==> src/rtl/zion_rc_skid_buffer.sv <==
// rtl/zion_rc_skid_buffer.sv - two-entry registered valid/ready pipeline slice
// Main register drives oDat; the skid register catches the beat that lands while ready is falling.
module zion_rc_skid_buffer #(
    parameter int              WIDTH    = 8,
    parameter logic [WIDTH-1:0] INI_DATA = '0
) (
    input  logic             clk,
    input  logic             rst,
    input  logic             iVld,
    output logic             iRdy,
    input  logic [WIDTH-1:0] iDat,
    output logic             oVld,
    input  logic             oRdy,
    output logic [WIDTH-1:0] oDat
);

    if (WIDTH < 1) begin : g_bad_width
`ifdef CHECK_ERR_EXIT
        $fatal(1, "zion_rc_skid_buffer: WIDTH must be >= 1");
`else
        $error("zion_rc_skid_buffer: WIDTH must be >= 1");
`endif
    end

    typedef enum logic [1:0] {
        EMPTY = 2'd0,
        BUSY  = 2'd1,
        FULL  = 2'd2
    } state_t;

    state_t           state;
    state_t           next_state;
    logic [WIDTH-1:0] main_q;
    logic [WIDTH-1:0] skid_q;
    logic             irdy_q;
    logic             in_beat;
    logic             out_beat;
    logic             load_main;
    logic             load_skid;
    logic             main_from_skid;

    assign in_beat  = iVld & irdy_q;
    assign out_beat = oVld & oRdy;

    always_ff @(posedge clk) begin
        if (!rst) begin
            state  <= EMPTY;
            irdy_q <= 1'b0;
            main_q <= INI_DATA;
            skid_q <= INI_DATA;
        end else begin
            state  <= next_state;
            // Ready is a flop: it looks one state ahead so it drops on the edge that fills the skid.
            irdy_q <= (next_state != FULL);
            if (load_main) begin
                main_q <= iDat;
            end else if (main_from_skid) begin
                main_q <= skid_q;
            end
            if (load_skid) begin
                skid_q <= iDat;
            end
        end
    end

    always_comb begin
        next_state     = state;
        load_main      = 1'b0;
        load_skid      = 1'b0;
        main_from_skid = 1'b0;
        case (state)
            EMPTY: begin
                if (in_beat) begin
                    next_state = BUSY;
                    load_main  = 1'b1;
                end
            end
            BUSY: begin
                if (in_beat && out_beat) begin
                    load_main = 1'b1;
                end else if (in_beat) begin
                    next_state = FULL;
                    load_skid  = 1'b1;
                end else if (out_beat) begin
                    next_state = EMPTY;
                end
            end
            FULL: begin
                if (out_beat) begin
                    next_state     = BUSY;
                    main_from_skid = 1'b1;
                end
            end
            default: next_state = EMPTY;
        endcase
    end

    always_comb begin
        oVld = (state != EMPTY);
        iRdy = irdy_q;
        oDat = main_q;
    end

endmodule

==> config.mk <==
export PLATFORM = asap7
export DESIGN_NAME = zion_rc_skid_buffer
export DESIGN_NICKNAME = d
export VERILOG_FILES = /design/src/rtl/zion_rc_skid_buffer.sv
export SDC_FILE = /design/constraint.sdc
export NUM_CORES = 1
export LEC_CHECK = 0
export ABC_AREA = 1
export BUFFER_PORTS_ARGS = -buffer_cell BUFx2_ASAP7_75t_R
export CAP_MARGIN = 10
export CORE_MARGIN = 2.5
export CORE_UTILIZATION = 60
export CORNER = BC
export DETAILED_ROUTE_END_ITERATION = 7
export GPL_TIMING_DRIVEN = 1
export PLACE_DENSITY_LB_ADDON = 0.05
export REMOVE_ABC_BUFFERS = 1
export SLEW_MARGIN = 5
export SYNTH_ARGS = -nofsm -noshare
export SYNTH_HDL_FRONTEND = slang
export SYNTH_SLANG_ARGS = --single-unit
==> constraint.sdc <==
# times in ps, capacitances in fF
create_clock -name clk -period 440 [get_ports clk]
set_clock_uncertainty 15 [all_clocks]
set_input_delay 88 -clock clk [delete_from_list [all_inputs] [get_ports clk]]
set_output_delay 88 -clock clk [all_outputs]
set_load 5 [all_outputs]
==> results_dict.tcl, run 1 <==
set metrics [dict create \
    utilization 0.746 \
    fmax_ghz 3.63 \
    cts_resized 0 \
    dp_cells 182 \
    grt_pass1_vias 1026 \
    cts-htree-levels 1 \
    min_period_ps 276 \
    core.rowCount 18 \
    startpoint_type "flop" \
    power.leakage_nw 10.1 \
    clk_pin_slew_ps 24 \
    ant_nets 0 \
    hold_viol_final 0 \
    regArea_um2 5.54 \
    grt.m3_usage 0.0573 \
    slew_viol_final 0 \
    drt-total-wl_um 275 \
    tightest_slew_ps 161 \
    antennaDiodeCount 0 \
    worst_ep_arrival_time_ps 173 \
    layout.nets 163 \
    max_cap_viol_count 0 \
    ys_ff_latch 19 \
    min_period_over_period 0.627 \
    use_m2 0.0637 \
    hold_class "flop to flop" \
    use_m4 0.0185 \
    fin_tns_setup_ps 0 \
    required_ps 337 \
    final_cell_mix "26 x INVx1, 24 x BUFx2, 19 x DFFHQNx1" \
    drive_gt1_frac 0.220 \
    numClockSinks 19 \
    clockBufferDepth 2 \
    yosysSeqAreaShare 0.329 \
    critPathMaxFanout 13 \
    multi_input_area_um2 9.21 \
    power.density_nw_per_um2 7380 \
    vdd_drop_max_mv 3.03 \
    num_vias 1022 \
    syn_area_um2 16.8 \
    chipWidth_um 10.3 \
    root_buffer "BUFx2" \
    drt_iter0_markers 39 \
    cts_tree "done" \
    ctsHoldBuffers 0 \
    m4_length_um 24 \
    clock_latency_ps 34 \
    vias_per_cell 5.49 \
    gp_congestion 0.459 \
    power_mw 0.140 \
    dr.pass1.iters 2 \
    critPathKind "flop to output port" \
    outcome "complete, no violations" \
    syn_avg_cell_area_um2 0.127 \
    setup_violations 0 \
    slew_headroom 0.497 \
    area.growth.synth_to_final_pct 12.7 \
    nFillCells 135 \
    ys_types 17 \
    cts_setup_buffers 0 \
    post-place-ws_ps 191 \
    start_util 0.662 \
    rsz0062_at_grt "no" \
    drc 0 \
    ios 22 \
    final_cells 186 \
    yosysWarnings 1 \
    grt_max_degree 27 \
    grt_usage 0.0321 \
    overflow 0 \
    m3WireLength_um 125 \
    wl_m2_um 105 \
    cts_buffers 3 \
    fp.dieH_um 10.3 \
    crit_path_end_kind "output port" \
    place_hpwl_um 222 \
    grt_busiest_layer "M2" \
    portBuffers 21 \
    core-area_um2 25.5 \
    synth_cells 133 \
    die_area_um2 106 \
    finalWorstSetupSlack_ps 164 \
    wire_per_inst_um 1.48 \
    final_common_cell "INVx1" \
    grt_first_pass_wirelength_um 455 \
]
-- critical path: stages (launching register included) --
cell	delay [ps]
DFFHQNx1	89
NAND2x1	26
BUFx2	24
-- stage by stage --
| step | hold slack, ps | cell area [um^2] |
|---|---|---|
| floorplan | 31.9 | 16.0 |
| CTS | 33.8 | 19.0 |
| global placement | 32.7 | 18.5 |
| detailed placement | 33.0 | 18.5 |
| finish | 33.4 | 19.0 |
| global route | 35.8 | 19.0 |
-- power by group --
part | leakage [nW] | internal [mW] | total (mW) | switching, mW
Sequential | 3.11 | 0.0672 | 0.0687 | 0.00143
Combinational | 6.64 | 0.00782 | 0.0259 | 0.0181
Clock | 0.359 | 0.0246 | 0.0455 | 0.0209
Total | 10.1 | 0.0996 | 0.140 | 0.0404
-- metal layers --
| layer | share of wire | vias to the layer above |
|---|---|---|
| M1 | - | 450 |
| M2 | 0.38 | 518 |
| M3 | 0.45 | 38 |
| M4 | 0.087 | 16 |
| M5 | 0.073 | 0 |
| M6 | 0 | 0 |
| M7 | 0 | - |
-- path summary, 6_finish.rpt --
path              slack (ps)   endpoint      start  cells after the start
setup reg to reg         196    oDat[0]   state[1]                      5
hold / removal            33  skid_q[1]  skid_q[1]                      3
hold reg to reg           33  skid_q[1]  skid_q[1]                      3
setup / recovery         164       oVld   state[1]                      2
-- state kept, by name, summed over array words and instances (netlist names) --
| register | count |
|---|---|
| iRdy | 1 |
| state | 2 |
| oDat | 8 |
| skid_q | 8 |
-- kinds of logic (layout without fill, tap and decap cells) --
kind of cell    after synthesis  after routing  synth area share
flops                        19             19             0.329
simple gates                 51             51             0.355
compound gates               28             28             0.192
buf+inv                      35             52             0.124
-- Yosys cell counts --
master    number  area (um^2)
OR3x1          9        0.787
NOR3x1        16         2.57
NAND2x1        9        0.787
AOI21x1       17         1.98
BUFx4f         1        0.117
AND2x2         1       0.0875
DFFHQNx1      19         5.54
AO21x1         1       0.0875
NAND2x2        3        0.437
BUFx6f         3        0.437
BUFx3          3        0.262
INVx1         26         1.14
NOR2x1        10        0.875
INVx2          1       0.0583
BUFx2          1       0.0729
NOR2x2         3        0.437
OAI21x1       10         1.17
-- final cells by class --
class                      instances  share of cell area
inverter                          27              0.0630
sequential                        19               0.292
tap                               36              0.0553
multi-input combinational         79               0.485
clock buffer                       4              0.0238
timing repair buffer              21              0.0806
Note: power is estimated with default switching activity, not from simulation.
==> run 2: changes to the inputs <==
--- a/config.mk
+++ b/config.mk
@@ -9,7 +9,7 @@
 export BUFFER_PORTS_ARGS = -buffer_cell BUFx2_ASAP7_75t_R
 export CAP_MARGIN = 10
 export CORE_MARGIN = 2.5
-export CORE_UTILIZATION = 60
+export CORE_UTILIZATION = 50
 export CORNER = BC
 export DETAILED_ROUTE_END_ITERATION = 7
 export GPL_TIMING_DRIVEN = 1
==> constraint.sdc (replaced) <==
# times in ps, capacitances in fF
create_clock -name clk -period 249 [get_ports clk]
set_clock_uncertainty 15 [all_clocks]
set_input_delay 49.8 -clock clk [delete_from_list [all_inputs] [get_ports clk]]
set_output_delay 49.8 -clock clk [all_outputs]
set_load 5 [all_outputs]
==> results_dict.tcl, run 2 (synthesis results as in run 1) <==
set metrics [dict create \
    area.growth.synth_to_final_pct 14.5 \
    die_area_um2 117 \
    m3WireLength_um 136 \
    nFillCells 189 \
    wire_per_inst_um 1.45 \
    overflow 0 \
    fin_tns_setup_ps 0 \
    cts-htree-levels 1 \
    grt_first_pass_wirelength_um 480 \
    fp.dieH_um 10.8 \
    startpoint_type "flop" \
    numClockSinks 19 \
    ctsHoldBuffers 0 \
    max_cap_viol_count 0 \
    cts_buffers 3 \
    clk_pin_slew_ps 24 \
    clockBufferDepth 2 \
    wl_m2_um 101 \
    layout.nets 167 \
    hold_viol_final 0 \
    rsz0062_at_grt "no" \
    antennaDiodeCount 0 \
    m4_length_um 33 \
    ios 22 \
    grt_max_degree 19 \
    drc 0 \
    required_ps 184 \
    root_buffer "BUFx2" \
    start_util 0.545 \
    final_common_cell "INVx1" \
    whs_ps 11.3 \
    multi_input_area_um2 9.21 \
    place_hpwl_um 223 \
    chipWidth_um 10.8 \
    min_period_over_period 0.775 \
    drt-total-wl_um 282 \
    vias_per_cell 5.49 \
    dr.pass1.iters 2 \
    worst_ep_arrival_time_ps 128 \
    regArea_um2 5.54 \
    clock_latency_ps 34 \
    outcome "complete, no violations" \
    cts_resized 0 \
    core-area_um2 30.9 \
    power.leakage_nw 10.3 \
    drive_gt1_frac 0.240 \
    grt_usage 0.0325 \
    critPathMaxFanout 4 \
    min_period_ps 193 \
    portBuffers 21 \
    vdd_drop_max_mv 4.97 \
    grt_pass1_vias 1063 \
    gp_congestion 0.467 \
    ant_nets 0 \
    hold_class "primary input to flop" \
    power.density_nw_per_um2 11700 \
    setup_violations 0 \
    slew_headroom 0.790 \
    core.rowCount 20 \
    num_vias 1066 \
    cts_tree "done" \
    critPathKind "flop to output port" \
    tightest_slew_ps 67.2 \
    crit_path_end_kind "output port" \
    drt_iter0_markers 5 \
    cts_setup_buffers 0 \
    slew_viol_final 0 \
    fmax_ghz 5.19 \
    final_cell_mix "26 x INVx1, 25 x BUFx2, 19 x DFFHQNx1" \
]
[run 2: changes by cell type in the layout (fill, tap and decap cells not counted)]
| cell | change |
|---|---|
| BUFx3 | +4 |
| BUFx12 | -1 |
| BUFx2 | +1 |
[run 2: layout make-up]
class | count | share of cell area
timing repair buffer | 25 | 0.0975
tap | 40 | 0.0605
sequential | 19 | 0.287
clock buffer | 4 | 0.0151
multi-input combinational | 79 | 0.478
inverter | 27 | 0.0620
[run 2: path summary, 6_finish.rpt]
path | depth (start not counted) | slack [ps] | start | end
setup / recovery | 2 | 56 | state[1] | oVld
setup reg to reg | 5 | 66 | state[0] | oDat[4]
hold / removal | 2 | 11 | rst | state[1]
hold reg to reg | 3 | 33 | skid_q[2] | skid_q[2]
[run 2: per-stage QoR]
stage	worst slack [ps]	cells	power [mW]	cell area (um^2)	utilization
2_1_floorplan	17.5	125	0.161	16.0	-
3_3_place_gp	56.6	190	0.173	19.0	0.615
3_5_place_dp	54.4	190	0.173	19.0	0.615
4_1_cts	55.3	194	0.228	19.3	0.624
5_1_grt	50.3	194	0.233	19.3	0.624
6_report	56.1	194	0.227	19.3	0.624
[run 2: worst max-delay path, cell delays in order, from the launching register on]
cell      delay (ps)
DFFHQNx1          55
NAND2x1           17
BUFx2             22
[run 2: per-layer routing]
| layer | up-vias | global-route usage | share of wire |
|---|---|---|---|
| M1 | 458 | - | - |
| M2 | 548 | 0.0674 | 0.36 |
| M3 | 44 | 0.0599 | 0.48 |
| M4 | 16 | 0.0198 | 0.12 |
| M5 | 0 | 0.0123 | 0.035 |
| M6 | 0 | 0 | 0 |
| M7 | - | 0 | 0 |
[run 2: where the power goes]
part           switching [mW]  internal (mW)  total [mW]
logic                  0.0325         0.0145      0.0470
registers             0.00216          0.119       0.121
clock network          0.0371         0.0215      0.0587
total                  0.0718          0.155       0.227
==> run 3: changes to the inputs <==
==> constraint.sdc (replaced) <==
# times in ps, capacitances in fF
create_clock -name clk -period 175 [get_ports clk]
set_clock_uncertainty 15 [all_clocks]
set_input_delay 35 -clock clk [delete_from_list [all_inputs] [get_ports clk]]
set_output_delay 35 -clock clk [all_outputs]
set_load 5 [all_outputs]
==> results_dict.tcl, run 3 (synthesis results as in run 1) <==
set metrics [dict create \
    outcome "complete, no violations" \
    grt_usage 0.0312 \
    required_ps 125 \
    die_area_um2 117 \
    critPathKind "flop to output port" \
    fin_tns_setup_ps 0 \
    grt_pass1_vias 1035 \
    grt_max_degree 19 \
    final_common_cell "INVx1" \
    dp_cells 194 \
    grt_first_pass_wirelength_um 459 \
    post-place-ws_ps 9.74 \
    portBuffers 21 \
    power.leakage_nw 11.4 \
    min_period_ps 169 \
    gp_congestion 0.462 \
    vdd_drop_max_mv 8.10 \
    critPathMaxFanout 5 \
    numClockSinks 19 \
    finalInstanceArea_um2 20.1 \
    final_cells 201 \
    rsz0062_at_grt "no" \
    worst_ep_arrival_time_ps 119 \
    cts_buffers 3 \
    power.density_nw_per_um2 16300 \
    placed_area_um2 19.5 \
    wl_m2_um 109 \
    p_comb_frac 0.221 \
    drc 0 \
    top_layer "M5" \
    ios 22 \
    pwr-share-clk 0.254 \
    root_buffer "BUFx2" \
    power_mw 0.327 \
    multi_input_area_um2 9.36 \
    cts-htree-levels 1 \
    startpoint_type "flop" \
    drt_iter0_markers 17 \
    final_cell_mix "26 x INVx1, 25 x BUFx2, 19 x DFFHQNx1" \
    fmax_ghz 5.92 \
    clock_latency_ps 34 \
    antennaDiodeCount 0 \
    overflow 0 \
    finalWorstSetupSlack_ps 6.08 \
    clockBufferDepth 2 \
    place_hpwl_um 224 \
    start_util 0.545 \
    m3WireLength_um 147 \
    dr.pass1.iters 2 \
    tightest_slew_ps 61.9 \
    nFillCells 171 \
    slew_headroom 0.807 \
    area.growth.synth_to_final_pct 19.2 \
    whs_ps 6.89 \
    slew_viol_final 0 \
    wire_per_inst_um 1.49 \
    max_cap_viol_count 0 \
    power_switching_mw 0.103 \
    num_vias 1076 \
    cts_tree "done" \
    hold_viol_final 0 \
    min_period_over_period 0.965 \
    clk_pin_slew_ps 24 \
    drive_gt1_frac 0.273 \
    fp.dieH_um 10.8 \
    setup_violations 0 \
    layout.nets 174 \
    regArea_um2 5.54 \
    chipWidth_um 10.8 \
    core-area_um2 30.9 \
    utilization 0.650 \
    m4_length_um 27 \
    hold_class "primary input to flop" \
    drt-total-wl_um 299 \
    crit_path_end_kind "output port" \
    seqPwrFrac 0.525 \
    ant_nets 0 \
    vias_per_cell 5.35 \
    p_int_mw 0.224 \
    switching_share 0.315 \
    core.rowCount 20 \
]
## run 3: cell types whose count changed in the layout (fill, tap and decap cells not counted), sizes merged
cell,previous run,this run
BUF,29,35
NAND2,12,13
## run 3: what timing repair did
item                                   4_1_cts  5_1_grt
endpoints found under the hold margin        2        0
hold buffers                                 1        0
gates resized for setup                      2        1
setup endpoints to repair                    1        2
setup buffers                                2        0
cloned                                       0        1
pin swaps                                    0        1
## run 3: path summary, 6_finish.rpt
path / start / endpoint / slack (ps) / cells past startpoint
max: state[0] / oVld / 6 / 2
min: iVld / state[0] / 7 / 3
max reg2reg: state[0] / oDat[6] / 8 / 6
min reg2reg: oDat[0] / oDat[0] / 34 / 3
## run 3: per-layer routing
| metal | up-vias | GRT usage |
|---|---|---|
| M7 | - | 0 |
| M3 | 37 | 0.0644 |
| M2 | 551 | 0.0568 |
| M6 | 0 | 0 |
| M4 | 15 | 0.0173 |
| M5 | 0 | 0.0133 |
| M1 | 473 | - |
## run 3: power by group through the flow
stage,Combinational [mW],Sequential (mW),Clock [mW]
after floorplan,0.0495,0.179,0
after global placement,0.0709,0.178,0
after detailed placement,0.0715,0.178,0
after CTS,0.0728,0.172,0.0832
after global routing,0.0757,0.172,0.0878
final,0.0724,0.172,0.0831
## run 3: area by class of cell
type                    instances  share of cell area
clock buffers                   4              0.0145
inverters                      27              0.0595
flip-flops and latches         19               0.276
multi-input cells              80               0.466
repair buffers                 31               0.126
well taps                      40              0.0581
## run 3: critical path: stages (launching register included)
cell and delay, ps:
DFFHQNx1 53, NAND2x1 13, BUFx3 18
